`config.mk`:
```
export PLATFORM = asap7
export DESIGN_NAME = piso_frame_tx
export DESIGN_NICKNAME = d
export VERILOG_FILES = /design/src/rtl/uart_pkg.sv /design/src/rtl/piso_shift.sv /design/src/rtl/piso_frame_tx.sv
export SDC_FILE = /design/constraint.sdc
export NUM_CORES = 1
export LEC_CHECK = 0
export BUFFER_PORTS_ARGS = -buffer_cell BUFx2_ASAP7_75t_R
export CAP_MARGIN = 20
export CORE_ASPECT_RATIO = 0.9
export CORE_MARGIN = 1
export CORE_UTILIZATION = 55
export CORNER = TC
export CTS_CLUSTER_DIAMETER = 50
export DETAILED_ROUTE_END_ITERATION = 7
export GPL_ROUTABILITY_DRIVEN = 0
export PLACE_DENSITY = 0.77
export RECOVER_POWER = 25
export SLEW_MARGIN = 20
export SYNTH_ARGS = -nofsm -noshare
export SYNTH_HDL_FRONTEND = slang
export SYNTH_SLANG_ARGS = --single-unit
```
`constraint.sdc`:
```
# times in ps, capacitances in fF
create_clock -name clk -period 500 [get_ports clk]
set_input_delay 25 -clock clk [delete_from_list [all_inputs] [get_ports clk]]
set_output_delay 25 -clock clk [all_outputs]
set_load 1 [all_outputs]
```
`src/rtl/uart_pkg.sv`:
```
// Shared UART transmit types and line constants.
// No logic of its own; imported by the serialiser files.
package uart_pkg;

  typedef enum logic [2:0] {
    IDLE,
    START,
    DATA,
    PARITY,
    STOP
  } tx_state_t;

  localparam logic LINE_IDLE = 1'b1;
  localparam logic START_BIT = 1'b0;

  // Bit counter must hold DATA_W-1 and STOP_BITS-1 without wrapping.
  function automatic int cnt_width(input int data_w);
    return $clog2(data_w + 1);
  endfunction

endpackage

```
`src/rtl/piso_shift.sv`:
```
// Parallel-load shift register presenting the next bit to send on q_bit.
// Load wins over shift; q_bit is the end bit in the selected direction.
module piso_shift #(
  parameter int DATA_W    = 8,
  parameter int LSB_FIRST = 1
) (
  input  logic              clk,
  input  logic              rst_n,
  input  logic              load,
  input  logic              shift,
  input  logic [DATA_W-1:0] d,
  output logic              q_bit
);

  logic [DATA_W-1:0] sr_q;
  logic [DATA_W-1:0] sr_d;

  always_comb begin
    sr_d = sr_q;
    if (load) begin
      sr_d = d;
    end else if (shift) begin
      sr_d = (LSB_FIRST != 0) ? {1'b0, sr_q[DATA_W-1:1]} : {sr_q[DATA_W-2:0], 1'b0};
    end
  end

  always_ff @(posedge clk or negedge rst_n) begin
    if (!rst_n) begin
      sr_q <= '0;
    end else begin
      sr_q <= sr_d;
    end
  end

  assign q_bit = (LSB_FIRST != 0) ? sr_q[0] : sr_q[DATA_W-1];

endmodule

```
`src/rtl/piso_frame_tx.sv`:
```
// Framed UART serialiser: start, data, optional parity, 1-2 stop bits, paced by tick.
// Accepts a word only in IDLE (in_ready); serial_out is registered, one bit per tick.
module piso_frame_tx
  import uart_pkg::*;
#(
  parameter int DATA_W     = 8,
  parameter int LSB_FIRST  = 1,
  parameter int PARITY_EN  = 0,
  parameter int PARITY_ODD = 0,
  parameter int STOP_BITS  = 1
) (
  input  logic              clk,
  input  logic              rst_n,
  input  logic              tick,
  input  logic              in_valid,
  input  logic [DATA_W-1:0] in_data,
  output logic              in_ready,
  output logic              serial_out,
  output logic              busy,
  output logic              done
);

  localparam int CNT_W = cnt_width(DATA_W);
  localparam logic [CNT_W-1:0] LAST_DATA = CNT_W'(DATA_W - 1);
  localparam logic [CNT_W-1:0] LAST_STOP = CNT_W'(STOP_BITS - 1);

  tx_state_t        state_q, state_d;
  logic [CNT_W-1:0] cnt_q, cnt_d;
  logic             parity_q, parity_d;
  logic             serial_out_q, serial_out_d;
  logic             done_q, done_d;
  logic             load;
  logic             shift;
  logic             q_bit;

  // The register shifts on the tick that starts each data bit, so q_bit
  // already holds the following bit when the next tick arrives.
  piso_shift #(
    .DATA_W   (DATA_W),
    .LSB_FIRST(LSB_FIRST)
  ) u_shift (
    .clk  (clk),
    .rst_n(rst_n),
    .load (load),
    .shift(shift),
    .d    (in_data),
    .q_bit(q_bit)
  );

  always_comb begin
    state_d      = state_q;
    cnt_d        = cnt_q;
    parity_d     = parity_q;
    serial_out_d = serial_out_q;
    done_d       = 1'b0;
    load         = 1'b0;
    shift        = 1'b0;
    case (state_q)
      IDLE: begin
        serial_out_d = LINE_IDLE;
        if (in_valid) begin
          load         = 1'b1;
          parity_d     = (PARITY_ODD != 0) ? ~^in_data : ^in_data;
          cnt_d        = '0;
          state_d      = START;
          serial_out_d = START_BIT;
        end
      end
      START: begin
        if (tick) begin
          shift        = 1'b1;
          serial_out_d = q_bit;
          state_d      = DATA;
        end
      end
      DATA: begin
        if (tick) begin
          shift = 1'b1;
          if (cnt_q == LAST_DATA) begin
            cnt_d = '0;
            if (PARITY_EN != 0) begin
              state_d      = PARITY;
              serial_out_d = parity_q;
            end else begin
              state_d      = STOP;
              serial_out_d = LINE_IDLE;
            end
          end else begin
            cnt_d        = cnt_q + 1'b1;
            serial_out_d = q_bit;
          end
        end
      end
      PARITY: begin
        if (tick) begin
          state_d      = STOP;
          serial_out_d = LINE_IDLE;
        end
      end
      STOP: begin
        serial_out_d = LINE_IDLE;
        if (tick) begin
          if (cnt_q == LAST_STOP) begin
            state_d = IDLE;
            cnt_d   = '0;
            done_d  = 1'b1;
          end else begin
            cnt_d = cnt_q + 1'b1;
          end
        end
      end
      default: begin
        state_d      = IDLE;
        serial_out_d = LINE_IDLE;
      end
    endcase
  end

  always_ff @(posedge clk or negedge rst_n) begin
    if (!rst_n) begin
      state_q      <= IDLE;
      cnt_q        <= '0;
      parity_q     <= 1'b0;
      serial_out_q <= LINE_IDLE;
      done_q       <= 1'b0;
    end else begin
      state_q      <= state_d;
      cnt_q        <= cnt_d;
      parity_q     <= parity_d;
      serial_out_q <= serial_out_d;
      done_q       <= done_d;
    end
  end

  assign serial_out = serial_out_q;
  assign done       = done_q;
  assign in_ready   = (state_q == IDLE);
  assign busy       = (state_q != IDLE);

endmodule

```
==> Word-level counts from Yosys, hierarchy flattened <==
Index checks and enable logic that the tools add are counted.
{ "totals": {"reg_bits": 17, "in_bits": 12, "out_inout_bits": 4, "wordCells": 56} }
{ "classes": {"addsub": 1, "eq_ne": 12, "mux": 29, "reduce_logical": 9} }
{ "op_table": {"columns": ["operator", "count"], "rows": [
  ["$mux 3", 7],
  ["$mux 4", 5],
  ["$mux 8", 2],
  ["$pmux 3 s5", 1],
  ["$ne 2x2->1 const B", 7],
  ["$mux 1", 12],
  ["$pmux 4 s3", 1],
  ["$reduce_and 7->1", 1],
  ["$eq 3x2->1 const B", 2],
  ["$reduce_bool 3->1", 2],
  ["$add 4x1->4 const B", 1],
  ["$eq 4x3->1 const B", 1],
  ["$logic_not 4->1", 1],
  ["$pmux 1 s4", 1],
  ["$reduce_and 4->1", 1],
  ["$eq 3x1->1 const B", 1],
  ["$eq 3x3->1 const B", 1],
  ["$logic_not 3->1", 1],
  ["$reduce_and 3->1", 1],
  ["$reduce_bool 2->1", 1],
  ["$reduce_or 2->1", 1]
]} }

==> Depth between registers and ports, before layout <==
Gate-level depths: netlist of the first run.
{ "logic_depth": {"depth_word": 5, "ltp_mapped": 6, "mapped_depth_nobuf": 5} }

==> Hierarchy <==
A second synthesis of the first run with hierarchy kept.
{ "hier_totals": {"hier_cells": 113, "hier_area_um2": 15.440} }
{ "by_module_without_submodules": {"columns": ["module", "instances", "cells_each", "area_per_inst_um2"], "rows": [
  ["piso_frame_tx", 1, 71, 9.302],
  ["piso_shift", 1, 42, 6.138]
]} }

==> Least setup slack after synthesis of the first run <==
Ideal clock, no wire load.
{ "synth_path": {"kind": "reg2reg", "start": "register state_q[0]", "end": "register u_shift.sr_q[6]", "setup_time_ps": 18.5, "arrival_ps": 210.6, "required_ps": 481.5, "path_slack_ps": 270.8, "stages_incl_launch_ff": 6, "path_buffers": 0, "synth_period_minus_slack_ps": 229.2, "cell_sequence": "DFFASRHQNx1 -> XOR2x2 -> AND2x4 -> OR3x1 -> OA211x2 -> INVx2"} }
{ "synth_via": {"elab_chain_cells": 4, "elab_cells_between_ends": 8, "cone_classes": "eq/ne: 2; mux: 3; reduce/logical: 3"} }
{ "synth_lines": {"columns": ["item", "line_no", "source"], "rows": [
  ["from (decl)", "piso_frame_tx.sv:27", "tx_state_t state_q, state_d;"],
  ["from (signal assigned)", "piso_frame_tx.sv:127", "state_q <= state_d;"],
  ["$eq 3x2->1 / $eq 3x1->1 (equally long branches)", "piso_frame_tx.sv:58", "case (state_q)"],
  ["$reduce_or 2->1 (no line)", null, null],
  ["$mux 1", null, null],
  ["$reduce_bool 2->1 (no line)", null, null],
  ["to (signal assigned)", "piso_shift.sv:31", "sr_q <= sr_d;"],
  ["to (decl)", "piso_shift.sv:15", "logic [DATA_W-1:0] sr_q;"]
]} }
Parallel ways exist; a longest one is shown, timed or not.
A chain may end at the register's enable or synchronous reset.

==> Worst setup path in the final report of the first run <==
{ "layout_path": {"start": "register state_q[2]", "end": "register state_q[2]"} }
{ "layout_via": {"elab_chain_cells": 3, "elab_cells_between_ends": 14, "cone_classes": "eq/ne: 11; mux: 1; reduce/logical: 2"} }
{ "layout_lines": {"columns": ["item", "line_no"], "rows": [
  ["$eq 3x3->1, or another cell as far along", "piso_frame_tx.sv:58"],
  ["$ne 2x2->1 (no line)", null],
  ["$reduce_and 7->1 (no line)", null]
]} }
Parallel ways exist; a longest one is shown, timed or not.

==> results.cfg, run 1 <==
[outcome]
status = finished clean

[sta]
fin_skew_ps = 3.250
min_period_over_period_pct = 59.12
rsz0062_at_grt = no
maxSlewHeadroom_pct = 58.64
setup_violations = 0
timing.fmax_ghz = 3.383
tns_ps = 0
fin_crit_ps = 295.6
worst_pin_slew_ps = 132.4
drv_slew = 0
hold_viol = 0

[layout]
num_antenna_cells = 0
final.fill_count = 148
drive_gt1_share_pct = 36.13
synthToLayoutAreaGrowth_pct = 20.74
finalNetCount = 168

[clock_tree]
ctsResizeCount = 0
htree_levels = 1
cts_hold_buf = 11
cts_tree = done
clock_latency_ps = 45
cts_root_buf = BUFx2
cts.sinks = 17
cts_setup_buffers = 0
numCtsBuffers = 3
clockBufferDepth = 2
clkTransAtPathRegs_ps = 31

[grt]
grt_pass1_vias = 1138
track_usage_pct = 6.673
grt_max_degree = 17
grt_pass1_wl_um = 482
overflow = 0

[worst_setup_path]
cp.required_ps = 533
critPathArrivalTime_ps = 328
worst_r2r_startpoint = state_q[2]
critPathMaxFanout = 11
start_kind = flip-flop
path_class = reg -> reg
r2r_slack_ps = 204
end_kind = flip-flop
timing.critical_path.from = state_q[2]

[routing]
drtAntennaViolNets = 0
remaining_drc_errors = 0
num_vias = 1183
wl_um = 274
wl_per_cell_um = 1.435
drt_iter0_drc = 25
viasPerCell = 6.194
drtPass1Iterations = 4

[place]
place.port_buffers = 15
hpwl_um = 197.8

[yosys]
syn_inst = 115
yosys.area.top_type = DFFASRHQNx1
synth_seq_area_share_pct = 39.68
syn_area_per_cell_um2 = 0.1412
synth.ff_latch_count = 17
synthesis.area_um2 = 16.24
ys.flop_type = DFFASRHQNx1
synth_area_leaders = DFFASRHQNx1 (40%), AOI211x1 (6.5%), AND3x1 (5.4%)
synth_top_area_share_pct = 39.68
ys.warnings.count = 1
synth.most_common_cell = DFFASRHQNx1
async_reset_ff_share_pct = 100.0
synthTopCellsByCount = DFFASRHQNx1 (17), INVx1 (13), AND3x1 (10), AO21x1 (9), NAND2x1 (7)
synth_cell_type_count = 30

[power_and_ir_drop]
power.density_nw_per_um2 = 11610
total_power_mw = 0.2277
vdd_drop_max_mv = 5.349
p_leak_nw = 12.66

[hold_path]
holdCritStartpoint = tick
hp-class = in -> reg

[floorplan]
start_util_pct = 58.94
core_um2 = 27.56
num_rows = 18
die_y_um = 7.155
ios = 16
fp.dieW_um = 7.728
die_area_um2 = 55.29

[flow_run]
drv_cap = 0
## worst max-delay path: stages (launching register included)
cell and delay (ps):
DFFASRHQNx1 105, INVx1 55, AO211x2 49, AO21x2 29
AND3x1 26, AO21x2 16
## kinds of logic after synthesis
family / after synthesis / share of synthesized area [%]
fa+ha+maj: 2 / 1.706
buf+inv: 21 / 8.528
compound gates: 30 / 22.08
flops: 17 / 39.68
xor+xnor: 1 / 0.9874
other cells: 1 / 0.2693
simple gates: 43 / 26.75
## final timing paths
| kind | to | cells past startpoint |
|---|---|---|
| setup / recovery | state_q[2] | 5 |
| hold / removal | done | 2 |
| setup reg to reg | state_q[2] | 5 |
| hold reg to reg | cnt_q[3] | 1 |
| max in group asynchronous | done | 5 |
| min in group asynchronous | serial_out | 4 |
## stage by stage
stage	hold WS, ps	area [µm²]	setup slack [ps]	instances	utilization (%)
3_3_place_gp	37.14	18.39	215.3	176	66.72
5_1_grt	6.212	19.61	195.9	191	71.16
6_report	7.817	19.61	204.4	191	71.16
4_1_cts	6.622	19.61	206.5	191	71.16
3_5_place_dp	37.59	18.39	209.8	176	66.72
2_1_floorplan	-1.668	16.94	270.8	131	-
## layout by cell type, fill, tap and decap left out, drive strengths merged
cell type,synthesis,final
AO21,14,14
DFFASRHQN,17,17
AO211,1,1
OR4,2,2
OA211,3,3
OA21,3,3
AOI211,6,6
NOR3,1,1
INV,15,15
AND3,11,11
AND4,6,6
AND2,6,6
NOR2,3,3
BUF,6,30
AOI21,2,2
OR3,5,5
AND5,1,1
TIEHI,1,17
MAJ,2,2
AO32,1,1
XOR2,1,1
NAND2,8,8
## layer usage
layer / part of all wire, % / GRT usage (%) / routed length, µm
M2: 39 / 15.29 / 106
M3: 49 / 12.95 / 135
M4: 7.7 / 2.197 / 21
M5: 3.6 / 2.262 / 10
M6: 0 / 0 / 0
M7: 0 / 0 / 0
## power by group
part	internal [mW]	switching, mW	total, mW
Combinational	0.0628	0.0576	0.120
Sequential	0.0590	0.0206	0.0796
Clock	0.0146	0.0132	0.0277
## final cells by class
class	instances	area, µm²	share of cell area [%]
inverter	15	0.6853	3.494
clock buffer	4	0.4228	2.156
tap	36	1.050	5.353
timing repair buffer	26	1.895	9.665
tie	17	0.7436	3.792
sequential	17	6.444	32.86
multi-input combinational	76	8.369	42.68
## state kept, by name, indices dropped and copies added, names as in the netlist
register      cells
u_shift.sr_q      8
cnt_q             4
state_q           3
done              1
serial_out        1
(Power assumes the default switching activity.)
==> run 2, diff against run 1 <==
- CORE_UTILIZATION: 55 -> 52
- PLACE_DENSITY: 0.77 -> 0.76
- clock period: 500 -> 260 ps (I/O delays scaled with it)
==> run 2 against run 1 <==
Effect of this change: sequential share of layout area shrank 1.9 points; non-clock buffer count grew 14; worst setup slack worse by 200 ps; global-route usage about the same; via count grew 6.1%; combinational power up 120%; total power is 100% higher; sequential power increased by 78%; critical path depth unchanged; utilization down 1.7 points; clock skew is 0.24 ps higher.
==> results.cfg, run 2 (synthesis gave the netlist of run 1 again) <==
[outcome]
status = finished clean

[layout]
finalNetCount = 182
synthToLayoutAreaGrowth_pct = 28.01
mostFrequentLayoutCell = BUFx2
top_regs = u_shift.sr_q: 8 flops, cnt_q: 4 flops, state_q: 3 flops
final_cell_mix = BUFx2 (36), DFFASRHQNx1 (17), TIEHIx1 (17)
final.fill_count = 155
largest_reg_flops = 8
regMostFlops = u_shift.sr_q
drive_gt1_share_pct = 41.42
utilization_pct = 69.49
num_antenna_cells = 0

[clock_tree]
clkTransAtPathRegs_ps = 32
htree_levels = 1
cts_tree = done
clockBufferDepth = 2
numCtsBuffers = 3
clock_latency_ps = 46
cts_root_buf = BUFx2
cts.sinks = 17

[routing]
wl_per_cell_um = 1.411
remaining_drc_errors = 0
drt_iter0_drc = 30
drtPass1Iterations = 2
num_vias = 1255
wl_um = 292
drtAntennaViolNets = 0
viasPerCell = 6.063

[worst_setup_path]
r2r_slack_ps = 18
path_class = reg -> out
worst_r2r_startpoint = state_q[2]
critPathMaxFanout = 7
crit_path_end = in_ready
r2r-end = u_shift.sr_q[6]
cp.required_ps = 247
critPathArrivalTime_ps = 238
start_kind = flip-flop
end_kind = primary output
r2r_cells = 6
timing.critical_path.from = state_q[0]

[power_and_ir_drop]
p_comb_share_pct = 57.5
p_seq_share_pct = 30.8
switchingPower_mw = 0.1828
vdd_drop_max_mv = 11.62
clkPwrFrac_pct = 11.8
power.density_nw_per_um2 = 22230
total_power_mw = 0.4622
p_leak_nw = 14.03
p_int_mw = 0.2794
swShare_pct = 39.55

[grt]
grtUsagem3_pct = 12.99
grt_max_degree = 18
busiest_layer = M2
grt_pass1_wl_um = 482
use_m2_pct = 15.60
grt_pass1_vias = 1125
m4_usage_pct = 2.174
track_usage_pct = 6.709
overflow = 0

[sta]
rsz0062_at_grt = no
min_period_over_period_pct = 96.54
fin_crit_ps = 251.0
worst_pin_slew_ps = 73.59
drv_slew = 0
hold_viol = 0
timing.fmax_ghz = 3.984
tns_ps = 0
setup_violations = 0
whs_ps = 1.962
maxSlewHeadroom_pct = 77.00
fin_skew_ps = 3.490

[place]
hpwl_um = 215.4
place.port_buffers = 15

[floorplan]
ios = 16
core_um2 = 29.92
start_util_pct = 54.29
fp.dieW_um = 7.891
die_y_um = 7.302
die_area_um2 = 57.62
num_rows = 19

[hold_path]
hp-class = in -> reg

[flow_run]
drv_cap = 0
-- run 2: cell type report --
cell class | instances | area, µm² | share of cell area (%)
well taps | 38 | 1.108 | 5.330
multi-input cells | 76 | 8.369 | 40.25
inverters | 15 | 0.6853 | 3.296
tie cells | 17 | 0.7436 | 3.576
flip-flops and latches | 17 | 6.444 | 31.00
repair buffers | 40 | 3.018 | 14.52
clock buffers | 4 | 0.4228 | 2.034
-- run 2: power groups by stage --
stage	sequential [mW]	combinational [mW]	clock, mW
after floorplan	0.139	0.226	0
after global placement	0.144	0.250	0
after detailed placement	0.146	0.252	0
after CTS	0.143	0.257	0.0542
after global routing	0.144	0.278	0.0563
final	0.142	0.266	0.0543
-- run 2: metal layers --
layer	part of all wire (%)	routed length [µm]
M5	4.1	12
M6	0	0
M7	0	0
M2	36	106
M4	10	30
M3	49	144
-- run 2: stage by stage --
step / instance area, µm² / instances / setup WS, ps
after floorplan: 16.94 / 131 / 30.85
after global placement: 18.88 / 183 / 24.91
after detailed placement: 18.88 / 183 / 22.89
after CTS: 20.40 / 202 / 5.707
after global routing: 20.79 / 207 / 1.404
final: 20.79 / 207 / 9.002
-- run 2: what timing repair did --
action                                  in CTS  in global routing
endpoints found under the setup margin       0                  1
endpoints found under the hold margin       25                  3
gates resized for setup                      0                  0
setup buffers                                0                  2
hold buffers                                15                  3
-- run 2: critical path: stages (launching register included) --
cell         delay [ps]
DFFASRHQNx1          85
BUFx3                36
AND2x2               25
NAND2x1              15
INVx2                11
BUFx2                20
-- run 2: worst min path at each step --
stage,startpoint,endpoint,slack [ps],cells past startpoint
2_1_floorplan,rst_n,serial_out,-14,0
3_5_place_dp,rst_n,state_q[2],25,1
6_report,in_data[6],u_shift.sr_q[6],2,4
3_3_place_gp,rst_n,state_q[2],25,1
4_1_cts,in_data[3],u_shift.sr_q[3],0.02,3
5_1_grt,in_data[6],u_shift.sr_q[6],0.7,4
